## config.mk

```make
export PLATFORM = asap7
export DESIGN_NAME = piece_spawner_flat
export DESIGN_NICKNAME = d
export VERILOG_FILES = /design/src/rtl/piece_spawner_pkg.sv /design/src/rtl/piece_spawner_if.sv /design/src/rtl/piece_spawner_box_to_grid_addr.sv /design/src/rtl/piece_spawner.sv /design/src/flat_wrapper.sv
export SDC_FILE = /design/constraint.sdc
export NUM_CORES = 1
export LEC_CHECK = 0
export BUFFER_PORTS_ARGS = -buffer_cell BUFx2_ASAP7_75t_R
export CORE_AREA = 1.2 1.2 12.5 12.7
export CORNER = TC
export DETAILED_ROUTE_END_ITERATION = 12
export DIE_AREA = 0 0 13.7 13.9
export PLACE_DENSITY = 0.8
export SYNTH_ARGS = -nofsm -noshare
export SYNTH_HDL_FRONTEND = slang
export SYNTH_SLANG_ARGS = --single-unit
```

## constraint.sdc

```tcl
# times in ps, capacitances in fF
create_clock -name clk -period 390 [get_ports clk]
set_input_delay 39 -clock clk [delete_from_list [all_inputs] [get_ports clk]]
set_output_delay 39 -clock clk [all_outputs]
set_load 1 [all_outputs]
```

## src/rtl/piece_spawner_pkg.sv

```systemverilog
// Shared constants, colour codes and FSM encoding for the piece spawner.
// Latency: n/a (declarations only).
// Backpressure: n/a (declarations only).
package piece_spawner_pkg;

    // Grid memory layout. The spawn box must fit below the next-piece box:
    // SPAWN_BASE_ADDR + 3*GRID_COLS + 2 < NEXT_PIECE_BASE_ADDR.
    localparam logic [7:0] NEXT_PIECE_BASE_ADDR = 8'd240;
    localparam logic [7:0] GRID_COLS            = 8'd10;
    localparam logic [7:0] SPAWN_BASE_ADDR      = 8'd3;

    // Next-piece box geometry: 3 columns x 4 rows, offset = row*3 + col.
    localparam logic [3:0] BOX_COLS     = 4'd3;
    localparam logic [7:0] BOX_LAST_OFF = 8'd11;

    // A piece always occupies four cells.
    localparam int NUM_CELLS = 4;

    typedef logic [7:0] grid_addr_t;

    // Cell contents written into the grid; 0 means empty.
    typedef enum logic [7:0] {
        COLOUR_EMPTY = 8'd0,
        COLOUR_I     = 8'd1,
        COLOUR_O     = 8'd2,
        COLOUR_T     = 8'd3,
        COLOUR_S     = 8'd4,
        COLOUR_Z     = 8'd5,
        COLOUR_J     = 8'd6,
        COLOUR_L     = 8'd7
    } piece_colour_e;

    // One state per cycle: source read, four target reads, evaluate,
    // four writes, then park in DONE (or OVER after a collision).
    typedef enum logic [3:0] {
        ST_IDLE = 4'd0,
        ST_SRC  = 4'd1,
        ST_CHK0 = 4'd2,
        ST_CHK1 = 4'd3,
        ST_CHK2 = 4'd4,
        ST_CHK3 = 4'd5,
        ST_EVAL = 4'd6,
        ST_WR0  = 4'd7,
        ST_WR1  = 4'd8,
        ST_WR2  = 4'd9,
        ST_WR3  = 4'd10,
        ST_DONE = 4'd11,
        ST_OVER = 4'd12
    } spawn_state_e;

endpackage

```

## src/rtl/piece_spawner_if.sv

```systemverilog
// Bundles the spawner's request, grid-memory and active-piece signals.
// Latency: n/a (wiring only).
// Backpressure: none; the game FSM holds en, the memory answers in a fixed cycle.
interface piece_spawner_if;
    import piece_spawner_pkg::*;

    // Request from the game FSM and the generator's next-piece cells.
    logic       en;
    grid_addr_t next_1_addr;
    grid_addr_t next_2_addr;
    grid_addr_t next_3_addr;
    grid_addr_t next_4_addr;

    // Grid memory port; rdata is valid one cycle after addr.
    logic       we;
    grid_addr_t addr;
    logic [7:0] wdata;
    logic [7:0] rdata;

    // Result towards the mover and game FSM.
    grid_addr_t active_1_addr;
    grid_addr_t active_2_addr;
    grid_addr_t active_3_addr;
    grid_addr_t active_4_addr;
    logic       spawned;
    logic       game_over;

    modport master (
        input  en,
        input  next_1_addr,
        input  next_2_addr,
        input  next_3_addr,
        input  next_4_addr,
        input  rdata,
        output we,
        output addr,
        output wdata,
        output active_1_addr,
        output active_2_addr,
        output active_3_addr,
        output active_4_addr,
        output spawned,
        output game_over
    );

    modport slave (
        output en,
        output next_1_addr,
        output next_2_addr,
        output next_3_addr,
        output next_4_addr,
        output rdata,
        input  we,
        input  addr,
        input  wdata,
        input  active_1_addr,
        input  active_2_addr,
        input  active_3_addr,
        input  active_4_addr,
        input  spawned,
        input  game_over
    );

endinterface

```

## src/rtl/piece_spawner_box_to_grid_addr.sv

```systemverilog
// Maps a next-piece box address to its cell in the playfield spawn area.
// Latency: combinational.
// Backpressure: none.
module box_to_grid_addr
    import piece_spawner_pkg::*;
(
    input  grid_addr_t box_addr,
    output grid_addr_t grid_addr
);

    logic [7:0] off_raw;
    logic [3:0] off;
    logic [3:0] row;
    logic [3:0] col;

    // Out-of-box addresses fall back to offset 0 so a bad generator output
    // still lands on a legal spawn cell instead of scribbling elsewhere.
    always_comb begin
        off_raw = box_addr - NEXT_PIECE_BASE_ADDR;
        off     = 4'd0;
        if ((box_addr >= NEXT_PIECE_BASE_ADDR) && (off_raw <= BOX_LAST_OFF)) begin
            off = off_raw[3:0];
        end
        row       = off / BOX_COLS;
        col       = off % BOX_COLS;
        grid_addr = SPAWN_BASE_ADDR + ({4'd0, row} * GRID_COLS) + {4'd0, col};
    end

endmodule

```

## src/rtl/piece_spawner.sv

```systemverilog
// Reads the next piece's colour, checks its four spawn cells, then writes it into the playfield.
// Latency: en seen at edge 0 -> writes in cycles 7..10, spawned pulse in cycle 11.
// Backpressure: none; dropping en aborts to IDLE at the next edge (except after game over).
module piece_spawner
    import piece_spawner_pkg::*;
(
    input  logic            clk,
    input  logic            rst,
    piece_spawner_if.master bus
);

    spawn_state_e state_q, state_d;
    grid_addr_t   addr_q, addr_d;
    logic         we_q, we_d;
    logic [7:0]   wdata_q, wdata_d;
    logic [7:0]   colour_q, colour_d;
    logic         hit_q, hit_d;
    logic         spawned_q, spawned_d;
    logic         game_over_q, game_over_d;

    grid_addr_t [NUM_CELLS-1:0] tgt_new;
    grid_addr_t [NUM_CELLS-1:0] tgt_q, tgt_d;
    grid_addr_t [NUM_CELLS-1:0] active_q, active_d;

    logic rd_occupied;

    // Translate each next-piece cell to its spawn target.
    box_to_grid_addr u_b2g_1 (.box_addr(bus.next_1_addr), .grid_addr(tgt_new[0]));
    box_to_grid_addr u_b2g_2 (.box_addr(bus.next_2_addr), .grid_addr(tgt_new[1]));
    box_to_grid_addr u_b2g_3 (.box_addr(bus.next_3_addr), .grid_addr(tgt_new[2]));
    box_to_grid_addr u_b2g_4 (.box_addr(bus.next_4_addr), .grid_addr(tgt_new[3]));

    assign rd_occupied = (bus.rdata != 8'd0);

    // State and registered outputs; reset drops we immediately, even mid-write.
    always_ff @(posedge clk or posedge rst) begin
        if (rst) begin
            state_q     <= ST_IDLE;
            addr_q      <= '0;
            we_q        <= 1'b0;
            wdata_q     <= '0;
            colour_q    <= '0;
            hit_q       <= 1'b0;
            tgt_q       <= '0;
            active_q    <= '0;
            spawned_q   <= 1'b0;
            game_over_q <= 1'b0;
        end else begin
            state_q     <= state_d;
            addr_q      <= addr_d;
            we_q        <= we_d;
            wdata_q     <= wdata_d;
            colour_q    <= colour_d;
            hit_q       <= hit_d;
            tgt_q       <= tgt_d;
            active_q    <= active_d;
            spawned_q   <= spawned_d;
            game_over_q <= game_over_d;
        end
    end

    // Next state plus the values every registered output takes in that state.
    // Each read address is issued one state ahead of the state that consumes
    // its data, matching the memory's one-cycle read latency.
    always_comb begin
        state_d     = state_q;
        addr_d      = addr_q;
        we_d        = 1'b0;
        wdata_d     = wdata_q;
        colour_d    = colour_q;
        hit_d       = hit_q;
        tgt_d       = tgt_q;
        active_d    = active_q;
        spawned_d   = 1'b0;
        game_over_d = game_over_q;

        if (!bus.en && (state_q != ST_IDLE) && (state_q != ST_OVER)) begin
            // Abort: nothing pending completes, active cells stay as they were.
            state_d = ST_IDLE;
        end else begin
            case (state_q)
                ST_IDLE: begin
                    if (bus.en && !game_over_q) begin
                        state_d = ST_SRC;
                        addr_d  = bus.next_1_addr;
                        tgt_d   = tgt_new;
                        hit_d   = 1'b0;
                    end
                end
                ST_SRC: begin
                    state_d = ST_CHK0;
                    addr_d  = tgt_q[0];
                end
                ST_CHK0: begin
                    // Data here is the next-piece box cell: the colour.
                    state_d  = ST_CHK1;
                    addr_d   = tgt_q[1];
                    colour_d = bus.rdata;
                end
                ST_CHK1: begin
                    state_d = ST_CHK2;
                    addr_d  = tgt_q[2];
                    hit_d   = hit_q | rd_occupied;
                end
                ST_CHK2: begin
                    state_d = ST_CHK3;
                    addr_d  = tgt_q[3];
                    hit_d   = hit_q | rd_occupied;
                end
                ST_CHK3: begin
                    state_d = ST_EVAL;
                    hit_d   = hit_q | rd_occupied;
                end
                ST_EVAL: begin
                    // Last target's data arrives now; fold it in before deciding.
                    if (hit_q || rd_occupied) begin
                        state_d     = ST_OVER;
                        hit_d       = 1'b1;
                        game_over_d = 1'b1;
                    end else begin
                        state_d = ST_WR0;
                        we_d    = 1'b1;
                        addr_d  = tgt_q[0];
                        wdata_d = colour_q;
                    end
                end
                ST_WR0: begin
                    state_d = ST_WR1;
                    we_d    = 1'b1;
                    addr_d  = tgt_q[1];
                end
                ST_WR1: begin
                    state_d = ST_WR2;
                    we_d    = 1'b1;
                    addr_d  = tgt_q[2];
                end
                ST_WR2: begin
                    state_d = ST_WR3;
                    we_d    = 1'b1;
                    addr_d  = tgt_q[3];
                end
                ST_WR3: begin
                    state_d   = ST_DONE;
                    active_d  = tgt_q;
                    spawned_d = 1'b1;
                end
                ST_DONE: begin
                    // Wait for en to fall so one request yields one spawn.
                    state_d = ST_DONE;
                end
                ST_OVER: begin
                    state_d = ST_OVER;
                end
                default: begin
                    state_d = ST_IDLE;
                end
            endcase
        end
    end

    assign bus.we            = we_q;
    assign bus.addr          = addr_q;
    assign bus.wdata         = wdata_q;
    assign bus.active_1_addr = active_q[0];
    assign bus.active_2_addr = active_q[1];
    assign bus.active_3_addr = active_q[2];
    assign bus.active_4_addr = active_q[3];
    assign bus.spawned       = spawned_q;
    assign bus.game_over     = game_over_q;

endmodule
```

## src/flat_wrapper.sv

```systemverilog
// flat-port wrapper written by rule: the top's interface ports become plain ports
module piece_spawner_flat import piece_spawner_pkg::*;
  (clk, rst, bus_en, bus_next_1_addr, bus_next_2_addr, bus_next_3_addr, bus_next_4_addr, bus_rdata, bus_we, bus_addr, bus_wdata, bus_active_1_addr, bus_active_2_addr, bus_active_3_addr, bus_active_4_addr, bus_spawned, bus_game_over);
  piece_spawner_if bus_i ();
  input  logic clk;
  input  logic rst;
  input wire logic [$bits(bus_i.en)-1:0] bus_en;
  input wire logic [$bits(bus_i.next_1_addr)-1:0] bus_next_1_addr;
  input wire logic [$bits(bus_i.next_2_addr)-1:0] bus_next_2_addr;
  input wire logic [$bits(bus_i.next_3_addr)-1:0] bus_next_3_addr;
  input wire logic [$bits(bus_i.next_4_addr)-1:0] bus_next_4_addr;
  input wire logic [$bits(bus_i.rdata)-1:0] bus_rdata;
  output wire logic [$bits(bus_i.we)-1:0] bus_we;
  output wire logic [$bits(bus_i.addr)-1:0] bus_addr;
  output wire logic [$bits(bus_i.wdata)-1:0] bus_wdata;
  output wire logic [$bits(bus_i.active_1_addr)-1:0] bus_active_1_addr;
  output wire logic [$bits(bus_i.active_2_addr)-1:0] bus_active_2_addr;
  output wire logic [$bits(bus_i.active_3_addr)-1:0] bus_active_3_addr;
  output wire logic [$bits(bus_i.active_4_addr)-1:0] bus_active_4_addr;
  output wire logic [$bits(bus_i.spawned)-1:0] bus_spawned;
  output wire logic [$bits(bus_i.game_over)-1:0] bus_game_over;
  assign bus_i.en = bus_en;
  assign bus_i.next_1_addr = bus_next_1_addr;
  assign bus_i.next_2_addr = bus_next_2_addr;
  assign bus_i.next_3_addr = bus_next_3_addr;
  assign bus_i.next_4_addr = bus_next_4_addr;
  assign bus_i.rdata = bus_rdata;
  assign bus_we = bus_i.we;
  assign bus_addr = bus_i.addr;
  assign bus_wdata = bus_i.wdata;
  assign bus_active_1_addr = bus_i.active_1_addr;
  assign bus_active_2_addr = bus_i.active_2_addr;
  assign bus_active_3_addr = bus_i.active_3_addr;
  assign bus_active_4_addr = bus_i.active_4_addr;
  assign bus_spawned = bus_i.spawned;
  assign bus_game_over = bus_i.game_over;
  piece_spawner u_core (.clk(clk), .rst(rst), .bus(bus_i));
endmodule
```

; Word level (Yosys, flattened, before mapping)
; Index checks and enable logic that the tools add are counted.
[word_totals]
ff_bits = 96
inputBits = 43
elab_cells = 115
output_inout_bits = 51
[op_classes]
n_mux = 19
addsub = 12
n_lt_le_gt_ge = 8
eq_ne = 17
mul = 4
bitwise = 3
div = 8
n_reduce_logical = 28
[op_table]
columns = cell, n
row1 = $pmux 4 s12, 1
row2 = $pmux 8 s6, 1
row3 = $add 2x8->8 const A, 4
row4 = $add 8x4->8, 4
row5 = $ge 8x8->1 const B, 4
row6 = $le 8x4->1 const B, 4
row7 = $sub 8x8->8 const B, 4
row8 = $mul 4x3->7 const B, 4
row9 = $mux 4, 7
row10 = $eq 4x4->1 const B, 5
row11 = $div 4x2->4 const B, 4
row12 = $eq 4x3->1 const B, 4
row13 = $mod 4x2->4 const B, 4
row14 = $mux 8, 2
row15 = $reduce_and 3->1, 3
row16 = $eq 4x2->1 const B, 2
row17 = $reduce_and 4->1, 2
row18 = $reduce_bool 8->1, 1
row19 = $reduce_or 2->1, 4
row20 = $logic_and 1x1->1, 7
row21 = $mux 1, 6
row22 = $reduce_bool 6->1, 1
row23 = $reduce_or 3->1, 2
row24 = $eq 4x1->1 const B, 1
row25 = 14 further kinds, 18

; Longest topological paths before layout
; Gate-level depths: netlist (run 1).
[depth]
word_depth = 8
depth_mapped = 8
depth_no_buf = 6

; Cells and area by module
; Synthesis (run 1) repeated with hierarchy kept, for this count alone.
[hier_totals]
hier_cells = 618
area_unflattened_um2 = 84.054
[modules_own_cells]
columns = module, area_each_um2, cells_per_inst, seq_area_each_um2, n_inst
row1 = piece_spawner, 69.620, 470, 36.392, 1
row2 = box_to_grid_addr at u_core.u_b2g_1 ..., 3.674, 38, 0.000, 3
row3 = box_to_grid_addr at u_core.u_b2g_4, 3.412, 34, 0.000, 1

; Least setup slack after synthesis (run 1)
; No wires, ideal clock.
[synth_timing]
kind = flip-flop to flip-flop
startpoint = register u_core.state_q[1]
endpoint = register u_core.wdata_q[0], in the netlist u_core.bus.wdata[0]
slack_ps = 107.6
arrival_ps = 257.6
period_less_slack_ps = 282.4
t_required_ps = 365.3
path_buffers = 2
setup_ps = 24.7
stages_incl_launch_ff = 7
cell_sequence = DFFASRHQNx1 BUFx3 BUFx3 OR4x1 OR4x2 AND2x2 AOI21x1
[synth_between]
elab_chain_len = 5
elab_cells_between_ends = 7
classes_between = 2 x eq/ne / 1 x bitwise / 4 x reduce/logical
[synth_rtl]
columns = item, line
row1 = "start, declared", piece_spawner.sv:12  ; spawn_state_e state_q, state_d;
row2 = "start signal, assigned", piece_spawner.sv:49  ; state_q <= state_d;
row3 = $reduce_bool 4->1, piece_spawner.sv:77  ; if (!bus.en && (state_q != ST_IDLE) && (state_q != ST_OVER)) begin
row4 = $logic_and 1x1->1 (2 in a row), piece_spawner.sv:77
row5 = $not 1->1 (no source line), --
row6 = $reduce_and 3->1 (no source line) (*), --
row7 = "end signal, assigned", piece_spawner.sv:52  ; wdata_q <= wdata_d;
row8 = "end, declared", piece_spawner.sv:15  ; logic [7:0] wdata_q, wdata_d;
; Every way passes the cells marked *; elsewhere a longest branch is shown, timed or not.
; A chain may end at the register's enable or synchronous reset.

; Worst setup path in the final report (run 1)
[layout_timing]
startpoint = register u_core.state_q[3]
endpoint = register u_core.active_q (netlist bit u_core.bus.active_4_addr[0])
[layout_between]
elab_chain_len = 5
elab_cells_between_ends = 7
classes_between = 2 x eq/ne / 1 x bitwise / 4 x reduce/logical
[layout_rtl]
columns = item, line
row1 = $reduce_bool 4->1, piece_spawner.sv:77
row2 = $logic_and 1x1->1 (2 in a row), piece_spawner.sv:77
row3 = $not 1->1 (no source line), --
row4 = $reduce_and 2->1 (no source line) (*), --
row5 = "end signal, assigned", piece_spawner.sv:56  ; active_q <= active_d;
row6 = "end, declared", piece_spawner.sv:23  ; grid_addr_t [NUM_CELLS-1:0] active_q, active_d;
; Marks and branches as above.

==> impl_metrics.ini, run 1 <==
[floorplanning]
die_area_um2 = 190.4
coreArea_um2 = 127.4
die_height_um = 13.90
rows = 42
initial_core_util_pct = 55.37
io-pin-count = 94
die_w_um = 13.70

[critical_path]
reg2reg_depth = 6
start_kind = flop
r2r_start = u_core.state_q[3]
critical_path_class = reg2reg
regToRegSetupSlack_ps = 28
cp.arrival_ps = 407
endpoint_kind = flop
crit_start = u_core.state_q[3]
rr_endpoint = u_core.bus.active_4_addr[0]
crit_fanout = 19
cp_data_required_time_ps = 436

[route]
detail-route-antenna-nets = 0
wl_m3_um = 725
dr.first_iter.drc_count = 106
first_pass_iters = 4
drt-wirelength-per-cell_um = 1.827
vias = 5350
wl_m4_um = 165
drt_wl_total_um = 1423
vias_per_cell = 6.868
wl_m2_um = 462
drc = 0

[cts]
path_clk_slew_ps = 24
ctsResizeCount = 0
cts_tree = done
hold_buffers = 8
clock_latency_ps = 63
cts_sinks = 80
clockBufferDepth = 2
htree_levels = 3
cts_root_buf = BUFx4
cts_buffers = 9
postCtsSetupRepairBufs = 0

[synth]
synthArstFlopShare_pct = 100.0
netlist_instances = 539
synth_top_area_share_pct = 43.00
synth_area_leader_cell = DFFASRHQNx1
yosysSeqAreaShare_pct = 43.00
ys_ff_latch = 80
syn-cell-area_um2 = 70.52
synth-main-ff-cell = DFFASRHQNx1
yosys_warnings = 1
synth_area_leaders = DFFASRHQNx1 43%, OA21x2 7.1%, AO21x1 6.2%
synth_cell_types = 36
avgSynthCellArea_um2 = 0.1308

[cells_and_area]
fillCellCount = 682
antennaDiodeCount = 0
multiInputGateArea_um2 = 32.57
final_layout_size_suffix_gt1_share_pct = 31.51
num-nets-final = 736
mostFrequentLayoutCell = BUFx2
layout_common_cells = 93 x BUFx2, 88 x INVx1, 80 x DFFASRHQNx1, 80 x TIEHIx1, 50 x AO21x1
area_delta_synth_final_pct = 16.44
regArea_um2 = 30.33

[sta]
finalSetupTns_ps = 0
setup_viol = 0
slew_viol_final = 0
max_freq_ghz = 2.765
min_period_ps = 361.7
fin_hold_ws_ps = 0.8982
slew_headroom_pct = 55.25
rsz0062_at_grt = false
final-hold-violation-count = 0
fin_crit_sh_pct = 92.75
setup_ws_ps = 28.28
tightest_slew_ps = 143.2
skew_ps = 3.861

[power]
cellPowerDensity_nw_per_um2 = 4709
ir_drop_uv = 3425
power_leakage_nw = 65.29

[run]
cap_violations = 0

[outcome]
outcome = finished, final reports clean

[placement]
port_buffers = 85
pre_cts_ws_ps = 38.56
dp_hpwl_um = 1102
routabilityCongestion = 0.5908

[global_routing]
first_global_vias = 4961
grt_max_degree = 50
overflow = 0
grt_pass1_wl_um = 2285
grt_usage_pct = 9.065

[worst_hold_path]
hold_class = in2async
## layer usage
layer / global-route usage, % / part of all wire [%]
M4: 2.614 / 12
M7: 0 / 0
M3: 18.83 / 51
M2: 18.97 / 32
M6: 0 / 0
M5: 3.982 / 4.8
## through the flow
stage	utilization, %	instances	power, W	instance area, um2
after floorplan	-	625	0.0002368	74.29
after global placement	62.95	758	0.0002538	80.18
after detailed placement	62.95	758	0.0002550	80.18
after CTS	64.47	779	0.0003885	82.11
after global routing	64.47	779	0.0004000	82.11
final	64.47	779	0.0003867	82.11
## kinds of logic after synthesis
kind of cell	Yosys count	share of synthesized area, %
AOI/OAI and AO/OA	168	25.10
xor gates and xnor gates	6	1.364
adders and majority gates	4	0.7443
buffers and inverters	134	10.69
DFF	80	43.00
other	2	0.1240
and+or+nand+nor	145	18.98
## synthesized netlist by cell type (2+ instances only)
| cell | count |
|---|---|
| OR5x1 | 3 |
| NAND2x2 | 2 |
| INVx1 | 89 |
| AOI21x1 | 16 |
| OR4x1 | 5 |
| AND3x1 | 25 |
| AND5x1 | 5 |
| XNOR2x2 | 4 |
| BUFx3 | 5 |
| AND4x1 | 10 |
| OR3x1 | 19 |
| OR4x2 | 2 |
| BUFx2 | 34 |
| AO32x1 | 19 |
| OA211x2 | 9 |
| AO22x1 | 9 |
| BUFx4f | 2 |
| AO21x2 | 3 |
| OR2x2 | 6 |
| AO221x1 | 2 |
| XOR2x2 | 2 |
| OAI21x1 | 9 |
| AO21x1 | 50 |
| MAJx2 | 4 |
| BUFx6f | 3 |
| AND2x2 | 21 |
| NAND2x1 | 37 |
| DFFASRHQNx1 | 80 |
| NOR2x1 | 9 |
| OA21x2 | 49 |
## worst max-delay path, stage by stage (launching register included)
cell and delay (ps):
DFFASRHQNx1 62, INVx1 42, AND2x2 61, NAND2x2 54, INVx1 66, NAND2x1 26, OA21x2 25
## registers in the layout (all words and copies together), names as in the netlist
register                  flops
u_core.bus.active_1_addr      6
u_core.bus.addr               8
u_core.bus.game_over          1
u_core.tgt_q                 24
u_core.bus.active_2_addr      6
u_core.bus.we                 1
u_core.bus.active_3_addr      6
u_core.bus.wdata              8
u_core.state_q                4
u_core.bus.spawned            1
u_core.bus.active_4_addr      6
u_core.hit_q                  1
u_core.colour_q               8
## where the power goes
part	internal (W)	total, W	switching, W
combinational	0.0000330	0.0000708	0.0000378
clock	0.0000556	0.000135	0.0000798
sequential	0.000176	0.000180	0.00000445
total	0.000265	0.000387	0.000122
## cell type report
class	instances	share of cell area, %
Multi-Input combinational cell	323	39.67
Sequential cell	80	36.93
Timing Repair Buffer	101	9.251
Inverter	90	4.830
Tie cell	88	4.687
Tap cell	84	2.983
Clock buffer	10	1.367
Clock inverter	3	0.2841
## worst max-delay path by stage
stage / end / slack (ps) / depth (start not counted)
floorplan: u_core.bus.wdata[0] / 108 / 6
global placement: u_core.bus.active_4_addr[2] / 45 / 6
detailed placement: u_core.bus.active_1_addr[0] / 39 / 6
CTS: u_core.bus.active_4_addr[0] / 35 / 6
global route: u_core.bus.active_4_addr[0] / 15 / 6
finish: u_core.bus.active_4_addr[0] / 28 / 6
No activity file was read; power rests on OpenSTA's default activity.
==> run 2, diff against run 1 <==
--- a/config.mk
+++ b/config.mk
@@ -6,11 +6,13 @@
 export NUM_CORES = 1
 export LEC_CHECK = 0
 export BUFFER_PORTS_ARGS = -buffer_cell BUFx2_ASAP7_75t_R
-export CORE_AREA = 1.2 1.2 12.5 12.7
+export CELL_PAD_IN_SITES_DETAIL_PLACEMENT = 1
+export CELL_PAD_IN_SITES_GLOBAL_PLACEMENT = 1
+export CORE_AREA = 1.2 1.2 13.9 14.1
 export CORNER = TC
 export DETAILED_ROUTE_END_ITERATION = 12
-export DIE_AREA = 0 0 13.7 13.9
-export PLACE_DENSITY = 0.8
+export DIE_AREA = 0 0 15.1 15.3
+export PLACE_DENSITY_LB_ADDON = 0.1
 export SYNTH_ARGS = -nofsm -noshare
 export SYNTH_HDL_FRONTEND = slang
 export SYNTH_SLANG_ARGS = --single-unit
==> impl_metrics.ini, run 2 (synthesis results as in run 1) <==
[outcome]
outcome = finished, final reports clean

[critical_path]
regToRegSetupSlack_ps = 18
start_kind = flop
r2r_start = u_core.state_q[3]
slowest_delay_ps = 78
crit_fanout = 19
reg2reg_depth = 6
endpoint_kind = flop
critPathSlowestCell = DFFASRHQNx1
cp.arrival_ps = 419
cp_data_required_time_ps = 437
cp_cell_sequence = INVx1 > AND2x2 > NAND2x2 > INVx2 > NAND2x1 > OA21x2
rr_endpoint = u_core.bus.active_1_addr[0]
critical_path_class = reg2reg

[cells_and_area]
num-nets-final = 738
final_core_util_pct = 51.61
final_layout_size_suffix_gt1_share_pct = 32.05
layout_common_cells = 96 x BUFx2, 87 x INVx1, 80 x DFFASRHQNx1, 80 x TIEHIx1, 50 x AO21x1
largest_reg_flops = 24
antennaDiodeCount = 0
top_register = u_core.tgt_q
area_delta_synth_final_pct = 17.35
fillCellCount = 1188
mostFrequentLayoutCell = BUFx2
finalInstanceArea_um2 = 82.76

[cts]
cts_tree = done
clock_latency_ps = 64
htree_levels = 3
cts_buffers = 9
cts_sinks = 80
path_clk_slew_ps = 23
clockBufferDepth = 2
postCtsSetupRepairBufs = 0
cts_root_buf = BUFx4

[power]
power_w = 0.0003989
p_switching_w = 0.0001238
cellPowerDensity_nw_per_um2 = 4820
power_leakage_nw = 65.66
ir_drop_uv = 1619
p_int_w = 0.0002750
comb_power_share_pct = 18.1
switching_share_pct = 31.05
seqPwrFrac_pct = 45.2
clockPowerShare_pct = 36.7

[sta]
min_period_ps = 372.2
slew_viol_final = 0
max_freq_ghz = 2.687
setup_ws_ps = 17.81
rsz0062_at_grt = false
skew_ps = 4.536
setup_viol = 0
tightest_slew_ps = 144.8
slew_headroom_pct = 54.74
finalSetupTns_ps = 0
final-hold-violation-count = 0
fin_crit_sh_pct = 95.43

[global_routing]
overflow = 0
grt_pass1_wl_um = 2629
grt_max_degree = 55
first_global_vias = 5213
grt_usage_pct = 8.863

[route]
drt_wl_total_um = 1635
wl_m4_um = 141
drc = 0
vias = 5418
detail-route-antenna-nets = 0
vias_per_cell = 6.832
drt-wirelength-per-cell_um = 2.062
dr.first_iter.drc_count = 165
wl_m2_um = 609
wl_m3_um = 809
first_pass_iters = 4
routed.top_layer = M5

[placement]
dp_hpwl_um = 1243
pre_cts_ws_ps = -1.809
port_buffers = 85
routabilityCongestion = 0.5814
placed_cell_area_um2 = 80.50

[worst_hold_path]
min_to = u_core.tgt_q[26]
hold_start = bus_next_4_addr[3]
min_path_cells = 3
hold_class = in2reg

[floorplanning]
initial_core_util_pct = 43.98
die_area_um2 = 231.0
die_w_um = 15.10
rows = 47
die_height_um = 15.30
coreArea_um2 = 160.4
io-pin-count = 94

[run]
cap_violations = 0
run 2: stage by stage:
stage          std cells  hold slack, ps
4_1_cts              793           6.797
5_1_grt              793           5.669
3_3_place_gp         769           58.04
3_5_place_dp         769           58.30
2_1_floorplan        625           49.67
6_report             793           9.443
run 2: worst max path at each step:
| stage | from | endpoint |
|---|---|---|
| floorplan | u_core.state_q[1] | u_core.bus.wdata[0] |
| global placement | u_core.state_q[3] | u_core.bus.active_4_addr[2] |
| detailed placement | u_core.state_q[3] | u_core.bus.active_4_addr[2] |
| CTS | u_core.state_q[3] | u_core.bus.active_1_addr[0] |
| global route | u_core.state_q[3] | u_core.bus.active_1_addr[1] |
| finish | u_core.state_q[3] | u_core.bus.active_1_addr[0] |
run 2: power by group through the flow:
stage                     combinational [W]  clock [W]  sequential (W)
after detailed placement          0.0000706          0        0.000186
after global placement            0.0000695          0        0.000186
after CTS                         0.0000722   0.000150        0.000180
after floorplan                   0.0000512          0        0.000186
final                             0.0000721   0.000146        0.000180
after global routing              0.0000768   0.000157        0.000181
run 2: routing by layer:
layer | vias up | GRT usage, %
M7 | - | 0
M6 | 0 | 0
M5 | 0 | 3.205
M4 | 72 | 2.931
M3 | 290 | 18.13
M2 | 3012 | 19.02
M1 | 2044 | -
run 2: cell type report:
type | count | area, um2 | share of cell area (%)
Clock buffer | 13 | 1.414 | 1.709
Clock inverter | 2 | 0.1750 | 0.2114
Inverter | 90 | 3.980 | 4.810
Multi-Input combinational cell | 323 | 32.57 | 39.36
Sequential cell | 80 | 30.33 | 36.65
Tap cell | 94 | 2.741 | 3.312
Tie cell | 88 | 3.849 | 4.651
Timing Repair Buffer | 103 | 7.698 | 9.302
run 2: repair_timing:
action	in CTS	in global routing
gates resized for setup	1	0
setup endpoints to repair	6	0
hold endpoints to repair	34	0
hold buffers	9	0
run 2: critical path, delay by kind of cell (launching register included):
family / cells / cell delay, ps
buf+inv: 2 / 99
simple gates: 3 / 144
compound gates: 1 / 24
flops: 1 / 78
==> run 3, diff against run 2 <==
--- a/config.mk
+++ b/config.mk
@@ -5,13 +5,14 @@
 export SDC_FILE = /design/constraint.sdc
 export NUM_CORES = 1
 export LEC_CHECK = 0
+export ABC_AREA = 1
 export BUFFER_PORTS_ARGS = -buffer_cell BUFx2_ASAP7_75t_R
 export CELL_PAD_IN_SITES_DETAIL_PLACEMENT = 1
 export CELL_PAD_IN_SITES_GLOBAL_PLACEMENT = 1
-export CORE_AREA = 1.2 1.2 13.9 14.1
+export CORE_AREA = 1.2 1.2 14 14.2
 export CORNER = TC
 export DETAILED_ROUTE_END_ITERATION = 12
-export DIE_AREA = 0 0 15.1 15.3
+export DIE_AREA = 0 0 15.2 15.4
 export PLACE_DENSITY_LB_ADDON = 0.1
 export SYNTH_ARGS = -nofsm -noshare
 export SYNTH_HDL_FRONTEND = slang
==> impl_metrics.ini, run 3 <==
[critical_path]
start_kind = flop
critPathSlowestCell = DFFASRHQNx1
cp_cell_sequence = INVx1 > NOR2x1 > AND2x2 > INVx1 > NOR2x2 > NOR2x2 > NAND2x1 > OAI21x1
regToRegSetupSlack_ps = 56
crit_fanout = 10
endpoint_kind = flop
r2r_start = u_core.state_q[3]
slowest_delay_ps = 88
critical_path_class = reg2reg
rr_endpoint = u_core.bus.addr[2]
cp.arrival_ps = 382
cp_data_required_time_ps = 438
reg2reg_depth = 8

[synth]
yosysMostFrequentCell = INVx1
yosys_warnings = 1
synth_common_cells = 110 x INVx1, 80 x DFFASRHQNx1, 63 x NAND2x1
synth_area_leader_cell = DFFASRHQNx1
ys_ff_latch = 80
syn-cell-area_um2 = 71.56
yosysSeqAreaShare_pct = 42.38
synth_top_area_share_pct = 42.38
synth-main-ff-cell = DFFASRHQNx1
synth_cell_types = 33
netlist_instances = 552
synth_area_leaders = DFFASRHQNx1 42%, NAND2x1 7.7%, OAI21x1 7.7%
synthArstFlopShare_pct = 100.0
avgSynthCellArea_um2 = 0.1296

[sta]
slew_viol_final = 0
slew_headroom_pct = 52.03
setup_viol = 0
fin_crit_sh_pct = 85.61
rsz0062_at_grt = false
final-hold-violation-count = 0
finalSetupTns_ps = 0
max_freq_ghz = 2.995
skew_ps = 4.224
tightest_slew_ps = 153.5
setup_ws_ps = 56.12
min_period_ps = 333.9

[route]
wl_m2_um = 567
wl_m3_um = 773
dr.first_iter.drc_count = 121
wl_m4_um = 97
drc = 0
vias = 4982
vias_per_cell = 6.039
drt_wl_total_um = 1498
first_pass_iters = 2
drt-wirelength-per-cell_um = 1.816
detail-route-antenna-nets = 0

[floorplanning]
die_area_um2 = 234.1
die_w_um = 15.20
io-pin-count = 94
initial_core_util_pct = 44.25
die_height_um = 15.40
rows = 47
coreArea_um2 = 161.7

[global_routing]
grt_usage_pct = 8.145
busiest_layer = M2
grtUsagem4_pct = 2.264
grtUsagem2_pct = 17.37
overflow = 0
grt_util_m3_pct = 17.03
grt_max_degree = 48
first_global_vias = 5060
grt_pass1_wl_um = 2483

[cells_and_area]
antennaDiodeCount = 0
top_register = u_core.tgt_q
layout_common_cells = 109 x INVx1, 93 x BUFx2, 80 x DFFASRHQNx1, 80 x TIEHIx1, 63 x NAND2x1
area_delta_synth_final_pct = 19.78
final_layout_size_suffix_gt1_share_pct = 22.85
multiInputGateArea_um2 = 34.44
finalInstanceArea_um2 = 85.72
final_core_util_pct = 53.00
fillCellCount = 1216
num-nets-final = 769
regArea_um2 = 30.33
largest_reg_flops = 24
mostFrequentLayoutCell = INVx1
fin_cells = 825

[placement]
port_buffers = 85
dp_hpwl_um = 1224
placed_cell_area_um2 = 83.21
pre_cts_ws_ps = 56.84
routabilityCongestion = 0.5364
dp.cells = 801

[power]
seqPwrFrac_pct = 38.5
p_int_w = 0.0003944
clockPowerShare_pct = 24.0
switching_share_pct = 39.47
ir_drop_uv = 2035
p_switching_w = 0.0002572
cellPowerDensity_nw_per_um2 = 7603
comb_power_share_pct = 37.5
power_leakage_nw = 64.51

[worst_hold_path]
hold_class = in2async

[cts]
path_clk_slew_ps = 27
cts_root_buf = BUFx4
clock_latency_ps = 66
clockBufferDepth = 2
cts_buffers = 9
postCtsSetupRepairBufs = 0
cts_tree = done
cts_sinks = 80
htree_levels = 3

[run]
cap_violations = 0

[outcome]
outcome = finished, final reports clean
run 3: changes by cell type after synthesis, moves of 15 or more:
cell,before,now
NOR2x1,9,61
OAI21x1,9,47
OA21x2,49,21
NAND2x1,37,63
INVx1,89,110
AND3x1,25,7
AO32x1,19,1
BUFx2,34,19
run 3: worst max-delay path by stage:
stage | cells after the start | start | endpoint
2_1_floorplan | 8 | u_core.state_q[3] | u_core.bus.addr[0]
3_3_place_gp | 6 | u_core.state_q[3] | u_core.bus.wdata[0]
3_5_place_dp | 8 | u_core.state_q[2] | u_core.bus.addr[2]
4_1_cts | 6 | u_core.state_q[3] | u_core.bus.wdata[6]
5_1_grt | 8 | u_core.state_q[2] | u_core.bus.addr[2]
6_report | 8 | u_core.state_q[3] | u_core.bus.addr[2]
run 3: area by class of cell:
class | count | area share (%)
multi-input cells | 336 | 40.18
flip-flops and latches | 80 | 35.38
repair buffers | 99 | 8.726
inverters | 112 | 5.783
tie cells | 88 | 4.491
well taps | 94 | 3.198
clock buffers | 10 | 1.276
clock inverters | 6 | 0.9696
run 3: cell families (layout without fill, tap and decap cells):
group / count (synthesis) / count (layout) / share of synthesized area, %
flip-flops: 80 / 80 / 42.38
other: 2 / 88 / 0.1222
XOR/XNOR: 4 / 4 / 0.8965
AO/OA/AOI/OAI: 149 / 149 / 22.80
AND/OR/NAND/NOR: 183 / 183 / 24.43
buffers and inverters: 134 / 227 / 9.372
run 3: power by group through the flow:
stage          Sequential [W]  Combinational (W)  Clock, W
4_1_cts              0.000251           0.000246  0.000159
3_5_place_dp         0.000258           0.000244         0
5_1_grt              0.000253           0.000259  0.000168
6_report             0.000251           0.000244  0.000157
3_3_place_gp         0.000257           0.000240         0
2_1_floorplan        0.000255           0.000200         0
run 3: what timing repair did:
action                    in CTS  in global routing
gates resized for setup        0                  0
hold buffers                   8                  0
hold endpoints to repair       8                  0
run 3: worst max-delay path: cells and delay by family, from the launching register on:
kind | cells | cell delay [ps]
AO/OA/AOI/OAI | 1 | 17
buffers and inverters | 2 | 55
flip-flops | 1 | 88
AND/OR/NAND/NOR | 5 | 153
run 3: layer usage:
metal	vias to the layer above	part of all wire [%]
M3	184	52
M4	66	6.5
M7	-	0
M1	2006	-
M6	0	0
M2	2726	38
M5	0	4.0
run 3: through the flow:
| stage | power [W] | hold WS [ps] |
|---|---|---|
| 2_1_floorplan | 0.0004553 | 49.67 |
| 3_3_place_gp | 0.0004978 | 56.63 |
| 3_5_place_dp | 0.0005017 | 56.87 |
| 4_1_cts | 0.0006563 | 1.598 |
| 5_1_grt | 0.0006792 | 0.7287 |
| 6_report | 0.0006517 | 1.823 |
